==> src/rtl/pc_pkg.sv <==
// Shared types and widths for the program-counter fetch controller.
package pc_pkg;

  localparam int PC_W     = 12;
  localparam int IDX_W    = 5;
  localparam int NULL_IDX = 0;

  typedef enum logic [1:0] {
    IDLE    = 2'd0,
    RUN     = 2'd1,
    BR_WAIT = 2'd2,
    HALT    = 2'd3
  } pc_state_e;

endpackage

==> src/rtl/pc_branch_cnt.sv <==
// Saturating taken-branch counter; clear wins over increment.
module pc_branch_cnt #(
  parameter int W = 8
) (
  input  logic         clk,
  input  logic         rst_n,
  input  logic         clr_i,
  input  logic         inc_i,
  output logic [W-1:0] count_o
);

  logic [W-1:0] cnt_q;
  logic [W-1:0] cnt_d;

  always_comb begin
    cnt_d = cnt_q;
    if (clr_i) begin
      cnt_d = '0;
    end else if (inc_i && (cnt_q != {W{1'b1}})) begin
      cnt_d = cnt_q + W'(1);
    end
  end

  always_ff @(posedge clk or negedge rst_n) begin
    if (!rst_n) begin
      cnt_q <= '0;
    end else begin
      cnt_q <= cnt_d;
    end
  end

  assign count_o = cnt_q;

endmodule

==> src/rtl/pc_fetch_ctrl.sv <==
// PC sequencer with branch-target LUT handshake, stall, halt and restart.
// Optional BRANCH_COUNT_EN adds a saturating count of completed branches.
module pc_fetch_ctrl
  import pc_pkg::*;
#(
  parameter int D = PC_W,
  parameter int A = IDX_W
) (
  input  logic         clk,
  input  logic         rst_n,
  input  logic         start,
  input  logic [D-1:0] start_addr,
  input  logic         stall,
  input  logic         branch_en,
  input  logic [A-1:0] branch_idx,
  input  logic         halt_in,
  output logic [A-1:0] lut_addr,
  input  logic [D-1:0] lut_target,
  output logic [D-1:0] prog_ctr,
  output logic         fetch_valid,
  output logic         done,
  output logic         bad_branch,
  output logic         wrap,
  output logic [7:0]   branch_count
);

  pc_state_e    state_q, state_d;
  logic [D-1:0] pc_q, pc_d;
  logic [A-1:0] lut_q, lut_d;
  logic         done_q, done_d;
  logic         bad_q, bad_d;
  logic         wrap_q, wrap_d;

  // start overrides stall; stall freezes everything else.
  always_comb begin
    state_d = state_q;
    pc_d    = pc_q;
    lut_d   = lut_q;
    done_d  = done_q;
    bad_d   = bad_q;
    wrap_d  = wrap_q;
    if (start) begin
      state_d = RUN;
      pc_d    = start_addr;
      done_d  = 1'b0;
      bad_d   = 1'b0;
      wrap_d  = 1'b0;
    end else if (!stall) begin
      case (state_q)
        RUN: begin
          if (halt_in) begin
            state_d = HALT;
            done_d  = 1'b1;
          end else if (branch_en && (branch_idx != A'(NULL_IDX))) begin
            lut_d   = branch_idx;
            state_d = BR_WAIT;
          end else begin
            if (branch_en) bad_d = 1'b1;
            if (&pc_q) wrap_d = 1'b1;
            pc_d = pc_q + D'(1);
          end
        end
        BR_WAIT: begin
          pc_d    = lut_target;
          state_d = RUN;
        end
        default: ;
      endcase
    end
  end

  always_ff @(posedge clk or negedge rst_n) begin
    if (!rst_n) begin
      state_q <= IDLE;
      pc_q    <= '0;
      lut_q   <= '0;
      done_q  <= 1'b0;
      bad_q   <= 1'b0;
      wrap_q  <= 1'b0;
    end else begin
      state_q <= state_d;
      pc_q    <= pc_d;
      lut_q   <= lut_d;
      done_q  <= done_d;
      bad_q   <= bad_d;
      wrap_q  <= wrap_d;
    end
  end

  assign prog_ctr    = pc_q;
  assign lut_addr    = lut_q;
  assign done        = done_q;
  assign bad_branch  = bad_q;
  assign wrap        = wrap_q;
  assign fetch_valid = (state_q == RUN) && !stall;

`ifdef BRANCH_COUNT_EN
  logic branch_load;
  assign branch_load = (state_q == BR_WAIT) && !stall && !start;

  pc_branch_cnt #(.W(8)) u_branch_cnt (
    .clk     (clk),
    .rst_n   (rst_n),
    .clr_i   (start),
    .inc_i   (branch_load),
    .count_o (branch_count)
  );
`else
  assign branch_count = 8'd0;
`endif

endmodule
==> config.mk <==
export PLATFORM = asap7
export DESIGN_NAME = pc_fetch_ctrl
export DESIGN_NICKNAME = d
export VERILOG_FILES = /design/src/rtl/pc_pkg.sv /design/src/rtl/pc_branch_cnt.sv /design/src/rtl/pc_fetch_ctrl.sv
export SDC_FILE = /design/constraint.sdc
export NUM_CORES = 1
export LEC_CHECK = 0
export BUFFER_PORTS_ARGS = -buffer_cell BUFx4_ASAP7_75t_R
export CORE_UTILIZATION = 40
export CORNER = BC
export DETAILED_ROUTE_END_ITERATION = 10
export GPL_TIMING_DRIVEN = 0
export PLACE_DENSITY = 0.67
export SLEW_MARGIN = 20
export SYNTH_ARGS = -nofsm -noshare
export SYNTH_HDL_FRONTEND = slang
export SYNTH_SLANG_ARGS = --single-unit
==> constraint.sdc <==
# times in ps, capacitances in fF
create_clock -name clk -period 410 [get_ports clk]
set_clock_uncertainty 10 [all_clocks]
set_input_delay 20.5 -clock clk [delete_from_list [all_inputs] [get_ports clk]]
set_output_delay 20.5 -clock clk [all_outputs]
set_load 2 [all_outputs]
==> impl_metrics.yaml, run 1 <==
worst_setup_path:
  r2r_slack_ps: 185
  reg2reg_depth: 6
  worst-path-buf-inv: 2
  timing.rr.end: "lut_addr[1]"
  r2r_start: "state_q[1]"
  slowest_stage: "DFFASRHQNx1"
  cp_top_family: "simple AND/OR/NAND/NOR gates"
  required_ps: 423
  startpoint: "state_q[1]"
  critPathLaunchType: "flop"
  critPathArrivalTime_ps: 239
  critPathMaxFanout: 10
  path_class: "flop to flop"
  crit_end: "lut_addr[1]"
  cp-end-kind: "flop"
  path_cells: "INVx1 -> OR3x1 -> OR4x1 -> BUFx2 -> NAND2x1 -> OA21x2"
  worstSetupPathDepth: 6
  crit_path_max_incr_delay_ps: 57
power_and_ir_drop:
  peakVddDrop_mv: 1.56
  powerDensity_mw_per_mm2: 7250
  p_total_mw: 0.236
  power_leakage_nw: 16.7
clocking:
  path_clk_slew_ps: 28
  clockBufferDepth: 2
  clk_latency_ps: 35
  htreeDepth: 1
  cts.sinks: 22
  cts_tree: "done"
  cts-root-buf: "BUFx2"
  cts_buffers: 3
global_route:
  grt_overflow_total: 0
  first_global_vias: 2036
  grt_start_max_net_pins: 23
  track_usage: 0.0764
  grt_pass1_wl_um: 889
timing:
  rsz0062_at_grt: "no"
  fmax_mhz: 4430
  post-route-period-util: 0.550
  hold_viol: 0
  max-slew-margin-rel: 0.773
  tightestPinTransition_ps: 72.7
  post-route-min-period_ps: 225
  setup_viol: 0
  setup_tns_ps: 0
  report.final.slew_viol_count: 0
  fin_hold_ws_ps: 2.55
detailed_routing:
  viasPerCell: 6.22
  first_pass_iters: 3
  drc: 0
  routedWlPerCell_um: 1.66
  drt_iter0_markers: 50
  wl_um: 556
  ant_nets: 0
  via_count: 2078
yosys:
  yosys.area.top_type_share: 0.366
  post_synth.cell_area_avg_um2: 0.127
  yosysSeqAreaShare: 0.366
  synth_top_cell_by_area: "DFFASRHQNx1"
  netlist_area_um2: 22.8
  yosysWarnings: 1
  ys_top_cells_by_area: "DFFASRHQNx1 37%, OR3x1 6.5%, OA21x2 5.8%, INVx1 5.6%, BUFx2 4.8%"
  synthFlopType: "DFFASRHQNx1"
  ys_ff_latch: 22
  syn_inst: 179
  synth.distinct_cells: 29
  synth-async-reset-ratio: 1.00
final_layout:
  diodes: 0
  nNetsFinal: 317
  syn2layout_area_growth_pct: 42.7
  fin_util: 0.594
  regArea_um2: 8.34
  multiInputGateArea_um2: 11.7
  num-fill-cells: 332
  drive_gt1_frac: 0.411
die:
  rows: 27
  start_util: 0.416
  die_h_um: 9.55
  dieArea_um2: 91.1
  core-area_um2: 54.7
  io_pins: 64
  die_w_um: 9.55
min_path:
  min-delay-path-class: "input pin to flop"
run_status:
  status: "completed"
placement:
  port_buffers: 55
  hpwl_um: 415
  place_congestion: 0.525
run:
  max-cap-violations: 0
what timing repair did:
item | CTS | global route
hold buffers | 14 | 1
endpoints found under the hold margin | 34 | 1
gates resized for setup | 0 | 0
setup buffers | 0 | 0
layout make-up:
type | count | area share
plain buffers | 18 | 0.0435
clock buffers | 3 | 0.00673
inverters | 29 | 0.0390
multi-input cells | 108 | 0.359
flip-flops and latches | 22 | 0.257
well taps | 54 | 0.0484
tie cells | 30 | 0.0404
repair buffers | 70 | 0.206
metal layers:
layer,track usage,vias up,wire length [um]
M5,0.0307,0,28
M1,-,798,-
M2,0.157,1105,201
M7,0,-,0
M6,0,0,0
M3,0.152,141,259
M4,0.0349,34,67
placed cells by master (no fill, tap or decap), types with 2 or more instances in the layout:
cell type	instances
OA21x2	13
OR4x1	9
DFFASRHQNx1	22
BUFx3	2
NAND2x1	11
AND2x2	4
TIELOx1	8
OA211x2	3
OR5x1	2
OR3x1	17
AO221x1	3
AOI21x1	4
BUFx4	55
TIEHIx1	22
AOI22x1	4
AND3x1	6
OAI21x1	3
AO32x1	5
BUFx2	33
INVx1	29
OR2x2	2
AO22x1	6
AO21x1	7
AOI211x1	4
cells in the mapped netlist, drive strengths merged, types with 4 or more instances:
| cell type | number |
|---|---|
| AO32 | 5 |
| AO22 | 6 |
| AOI211 | 4 |
| AND2 | 4 |
| OR3 | 17 |
| BUF | 18 |
| DFFASRHQN | 22 |
| INV | 29 |
| AO21 | 7 |
| AOI22 | 4 |
| OR4 | 9 |
| OA21 | 13 |
| AOI21 | 4 |
| AND3 | 6 |
| NAND2 | 12 |
power by group:
group | internal (mW) | switching (mW) | leakage (nW)
logic | 0.0597 | 0.0450 | 14.0
clock network | 0.0101 | 0.0250 | 0.130
registers | 0.0830 | 0.0130 | 2.60
total | 0.153 | 0.0830 | 16.7
sequential cells by signal (all words and copies together) (netlist names):
register    flops
bad_branch      1
done            1
lut_addr        5
prog_ctr       12
state_q         2
wrap            1
per-stage QoR:
stage | cell area [um^2] | instances | setup WS, ps
6_report | 32.5 | 334 | 185
5_1_grt | 32.5 | 334 | 178
4_1_cts | 32.4 | 333 | 185
3_5_place_dp | 31.2 | 316 | 190
3_3_place_gp | 31.2 | 316 | 190
2_1_floorplan | 24.0 | 207 | 204
tightest hold or removal path, stage by stage:
cell and delay (ps):
BUFx2 11, BUFx4 17, AO22x1 14
worst min-delay path by stage:
stage	slack, ps	to	start	cells past startpoint
after floorplan	-6	bad_branch	rst_n	0
after global placement	19	prog_ctr[2]	rst_n	1
after detailed placement	19	prog_ctr[1]	rst_n	1
after CTS	0.05	prog_ctr[2]	start_addr[2]	4
after global routing	1	prog_ctr[0]	start_addr[0]	3
final	3	prog_ctr[4]	start_addr[4]	3
logic make-up after synthesis:
logic type / count (synthesis) / synth area share
other cells: 2 / 0.00384
buf+inv: 47 / 0.118
flops: 22 / 0.366
compound gates: 54 / 0.291
simple gates: 54 / 0.221
Power figures use the tool's default switching activity.
==> run 2: changes to the inputs <==
Settings changed: PLACE_DENSITY 0.67 to 0.69.
Clock period 410 ps to 200 ps, I/O delays scaled along.
==> run 2 against run 1 <==
- the run now ends with negative setup slack unresolved
- clock power grew to 2.8 times the previous value
- cell area rose by 8.7%
- via count up 6.0%
- sequential share of layout area down 2.1 points
- total power increased by 120%
- cell count increased by 9.6%
- combinational power up 130%
- utilization rose by 5.2 points
- critical path depth down 1
==> impl_metrics.yaml, run 2 (synthesis results as in run 1) <==
run_status:
  status: "complete, but fails checks"
  failed_checks: "negative setup slack"
placement:
  placed_area_um2: 31.2
  place_ws_ps: -13.9
  port_buffers: 55
  placed_cells: 316
  hpwl_um: 424
  place_congestion: 0.548
timing:
  post-route-period-util: 1.01
  post-route-min-period_ps: 202
  setup_ws_ps: -2.45
  setup_viol: 2
  fmax_mhz: 4940
  rsz0062_at_grt: "yes"
  max-slew-margin-rel: 0.749
  tightestPinTransition_ps: 80.2
  setup_tns_ps: -3.95
  hold_viol: 0
  fin_hold_ws_ps: 0.434
  report.final.slew_viol_count: 0
worst_setup_path:
  cp_top_family: "simple AND/OR/NAND/NOR gates"
  critPathMaxFanout: 4
  critPathArrivalTime_ps: 217
  crit_path_max_incr_delay_ps: 51
  required_ps: 214
  path_class: "flop to flop"
  critPathLaunchType: "flop"
  path_cells: "OR5x2 -> OR4x1 -> INVx1 -> AO221x1 -> AO32x1"
  worstSetupPathDepth: 5
  worst-path-buf-inv: 1
  cp-end-kind: "flop"
  slowest_stage: "DFFASRHQNx1"
  reg2reg_depth: 5
clocking:
  cts_buffers: 3
  htreeDepth: 1
  cts-root-buf: "BUFx2"
  clk_latency_ps: 36
  path_clk_slew_ps: 30
  cts_tree: "done"
  clockBufferDepth: 2
  cts.sinks: 22
final_layout:
  regArea_um2: 8.34
  fin_cells: 366
  diodes: 0
  fin_util: 0.646
  drive_gt1_frac: 0.484
  layout_common_cells: "55 x BUFx2, 55 x BUFx4, 28 x INVx1"
  nNetsFinal: 348
  largest_reg_flops: 12
  syn2layout_area_growth_pct: 55.1
  num-fill-cells: 320
  multiInputGateArea_um2: 11.7
  stdcell_area_um2: 35.3
detailed_routing:
  first_pass_iters: 3
  viasPerCell: 6.02
  drt-m2-wl_um: 195
  drt_iter0_markers: 38
  routedWlPerCell_um: 1.62
  ant_nets: 0
  drc: 0
  wl_um: 592
  via_count: 2202
  dr_wl_m4_um: 77
  wl_m3_um: 291
run:
  max-cap-violations: 0
global_route:
  track_usage: 0.0813
  grt_start_max_net_pins: 23
  first_global_vias: 2128
  grt_pass1_wl_um: 939
  grt_overflow_total: 0
die:
  dieArea_um2: 91.1
  core-area_um2: 54.7
  die_h_um: 9.55
  die_w_um: 9.55
  io_pins: 64
  rows: 27
  start_util: 0.416
power_and_ir_drop:
  peakVddDrop_mv: 3.90
  powerDensity_mw_per_mm2: 15000
  power_leakage_nw: 19.4
  p_total_mw: 0.530
min_path:
  min-delay-path-class: "input pin to flop"
  holdPathStages: 3
[run 2: area by class of cell]
type | count | area share
buffer | 18 | 0.0413
clock buffer | 4 | 0.0111
inverter | 29 | 0.0363
multi-input combinational | 108 | 0.332
sequential | 22 | 0.236
tap | 54 | 0.0446
tie | 30 | 0.0371
timing repair buffer | 101 | 0.262
[run 2: power by group]
part / switching, mW / internal [mW] / total, mW
clock: 0.0553 / 0.0431 / 0.0984
sequential: 0.0244 / 0.170 / 0.195
combinational: 0.100 / 0.137 / 0.237
total: 0.180 / 0.350 / 0.530
[run 2: worst register-to-register path, stage delays in order (launching register included)]
cell and delay, ps:
DFFASRHQNx1 51, OR5x2 48, OR4x1 37, INVx1 9, AO221x1 17, AO32x1 18
[run 2: final timing paths]
kind                              from      endpoint  slack [ps]
max                        prog_ctr[4]  prog_ctr[11]          -2
min                              start          wrap         0.4
max reg2reg                prog_ctr[4]  prog_ctr[11]          -2
min reg2reg                       wrap          wrap          30
max in group asynchronous        rst_n   lut_addr[0]         152
min in group asynchronous        rst_n   prog_ctr[2]           5
[run 2: per-layer routing]
metal,GRT usage,vias up,part of all wire
M1,-,861,-
M2,0.168,1141,0.33
M3,0.167,165,0.49
M4,0.0335,35,0.13
M5,0.0278,0,0.044
M6,0,0,0
M7,0,-,0
[run 2: what timing repair did]
action	CTS	global route
setup buffers	6	2
gates resized for setup	4	4
pin swaps	12	3
hold buffers	37	1
hold endpoints to repair	43	1
endpoints found under the setup margin	15	14
==> run 3: changes to the inputs <==
Settings changed: CORE_MARGIN from default to 1, SETUP_SLACK_MARGIN from default to 50.0.
==> run 3 against run 2 <==
- the flow now finishes without violations
- wire length rose by 3.9%
- setup slack better by 2.7 ps
- register-to-register slack improved by 3 ps
- largest cell class is now non-clock buffers
- die area unchanged
- utilization increased by 4.1 points
- maximum frequency up 1.4%
- critical path depth unchanged
- combinational power is 15% higher
- count of clock-buffer cells in the layout decreased by 1
- clock power down 20%
- worst hold slack is essentially flat
- cell count rose by 4.4%
==> impl_metrics.yaml, run 3 (synthesis results as in run 1) <==
run_status:
  status: "completed"
timing:
  tightestPinTransition_ps: 71.2
  hold_viol: 0
  setup_viol: 0
  post-route-period-util: 0.999
  rsz0062_at_grt: "yes"
  post-route-min-period_ps: 200
  fin_hold_ws_ps: 0.390
  max-slew-margin-rel: 0.777
  report.final.slew_viol_count: 0
  setup_tns_ps: 0
  fmax_mhz: 5010
clocking:
  path_clk_slew_ps: 29
  htreeDepth: 1
  clk_latency_ps: 37
  cts_tree: "done"
  cts.sinks: 22
  cts_buffers: 3
  clockBufferDepth: 2
  cts-root-buf: "BUFx2"
global_route:
  grt_start_max_net_pins: 23
  first_global_vias: 2155
  grt_overflow_total: 0
  grt_pass1_wl_um: 957
  track_usage: 0.0825
die:
  io_pins: 64
  start_util: 0.416
  rows: 27
  die_w_um: 9.55
  dieArea_um2: 91.1
  die_h_um: 9.55
  core-area_um2: 54.7
detailed_routing:
  wl_m3_um: 300
  first_pass_iters: 2
  drc: 0
  wl_um: 615
  drt_iter0_markers: 32
  drt-m2-wl_um: 218
  ant_nets: 0
  routedWlPerCell_um: 1.61
  via_count: 2303
  viasPerCell: 6.03
  dr_wl_m4_um: 60
worst_setup_path:
  path_cells: "OR5x2 -> OR4x1 -> INVx1 -> AO221x1 -> AO32x1"
  critPathLaunchType: "flop"
  worst-path-buf-inv: 1
  cp-end-kind: "flop"
  r2r_start: "prog_ctr[3]"
  startpoint: "prog_ctr[3]"
  critPathArrivalTime_ps: 214
  cp_top_family: "simple AND/OR/NAND/NOR gates"
  slowest_stage: "DFFASRHQNx1"
  crit_path_max_incr_delay_ps: 50
  path_class: "flop to flop"
  timing.rr.end: "prog_ctr[11]"
  required_ps: 214
  reg2reg_depth: 5
  r2r_slack_ps: 0.3
  critPathMaxFanout: 5
min_path:
  holdPathStages: 5
  min-delay-path-class: "input pin to flop"
  hold_end: "prog_ctr[2]"
  hp-start: "start_addr[2]"
final_layout:
  largest_reg_flops: 12
  num-fill-cells: 331
  fin_cells: 382
  drive_gt1_frac: 0.546
  nNetsFinal: 364
  diodes: 0
  layout_common_cells: "55 x BUFx2, 51 x BUFx4, 24 x INVx1"
  layout_commonest_cell: "BUFx2"
  syn2layout_area_growth_pct: 64.8
placement:
  port_buffers: 55
  place_congestion: 0.537
  hpwl_um: 421
  placed_cells: 316
power_and_ir_drop:
  powerDensity_mw_per_mm2: 14600
  power_leakage_nw: 21.7
  peakVddDrop_mv: 3.43
run:
  max-cap-violations: 0
==> run 3: worst max path at each step <==
stage | to | slack [ps] | cells past startpoint
5_1_grt | prog_ctr[11] | -4 | 6
3_5_place_dp | prog_ctr[11] | -11 | 5
2_1_floorplan | prog_ctr[11] | 0.7 | 5
3_3_place_gp | prog_ctr[11] | -11 | 5
6_report | prog_ctr[11] | 0.3 | 5
4_1_cts | prog_ctr[11] | -1 | 6
==> run 3: stage by stage <==
step	area, um^2	power (mW)	util	setup slack [ps]
after floorplan	24.3	0.325	-	0.736
after global placement	31.5	0.411	0.575	-11.3
after detailed placement	31.5	0.412	0.575	-11.3
after CTS	36.0	0.524	0.657	-1.06
after global routing	37.6	0.566	0.686	-4.09
final	37.6	0.549	0.686	0.275
==> run 3: timing repair <==
action                                 4_1_cts  5_1_grt
endpoints found under the hold margin       44        1
cloned                                       2        2
setup buffers                                9       11
hold buffers                                37        1
pin swaps                                   15       13
gates resized for setup                     18       16
setup endpoints to repair                   22       26
==> run 3: final cells by class <==
| type | count | area (um^2) | area share |
|---|---|---|---|
| Multi-Input combinational cell | 108 | 12.1 | 0.322 |
| Timing Repair Buffer | 116 | 10.9 | 0.289 |
| Sequential cell | 22 | 8.34 | 0.222 |
| Buffer | 18 | 1.60 | 0.0427 |
| Tap cell | 54 | 1.57 | 0.0419 |
| Inverter | 29 | 1.43 | 0.0380 |
| Tie cell | 30 | 1.31 | 0.0349 |
| Clock buffer | 3 | 0.219 | 0.00582 |
| Clock inverter | 1 | 0.0729 | 0.00194 |
| Timing Repair inverter | 1 | 0.0437 | 0.00116 |
==> run 3: power breakdown <==
part,internal (mW),switching [mW]
Combinational,0.162,0.112
Clock,0.0235,0.0550
Sequential,0.170,0.0264
==> run 3: layer usage <==
layer  vias to the layer above  GRT usage  share of wire
M1                         893          -              -
M2                        1215      0.179           0.35
M3                         155      0.165           0.49
M4                          40     0.0289          0.098
M5                           0     0.0288          0.057
M6                           0          0              0
M7                           -          0              0
==> run 3: tightest hold or removal path: stages <==
cell     delay [ps]
BUFx2            10
BUFx4            17
INVx1             6
AOI22x1           6
AND3x1           12
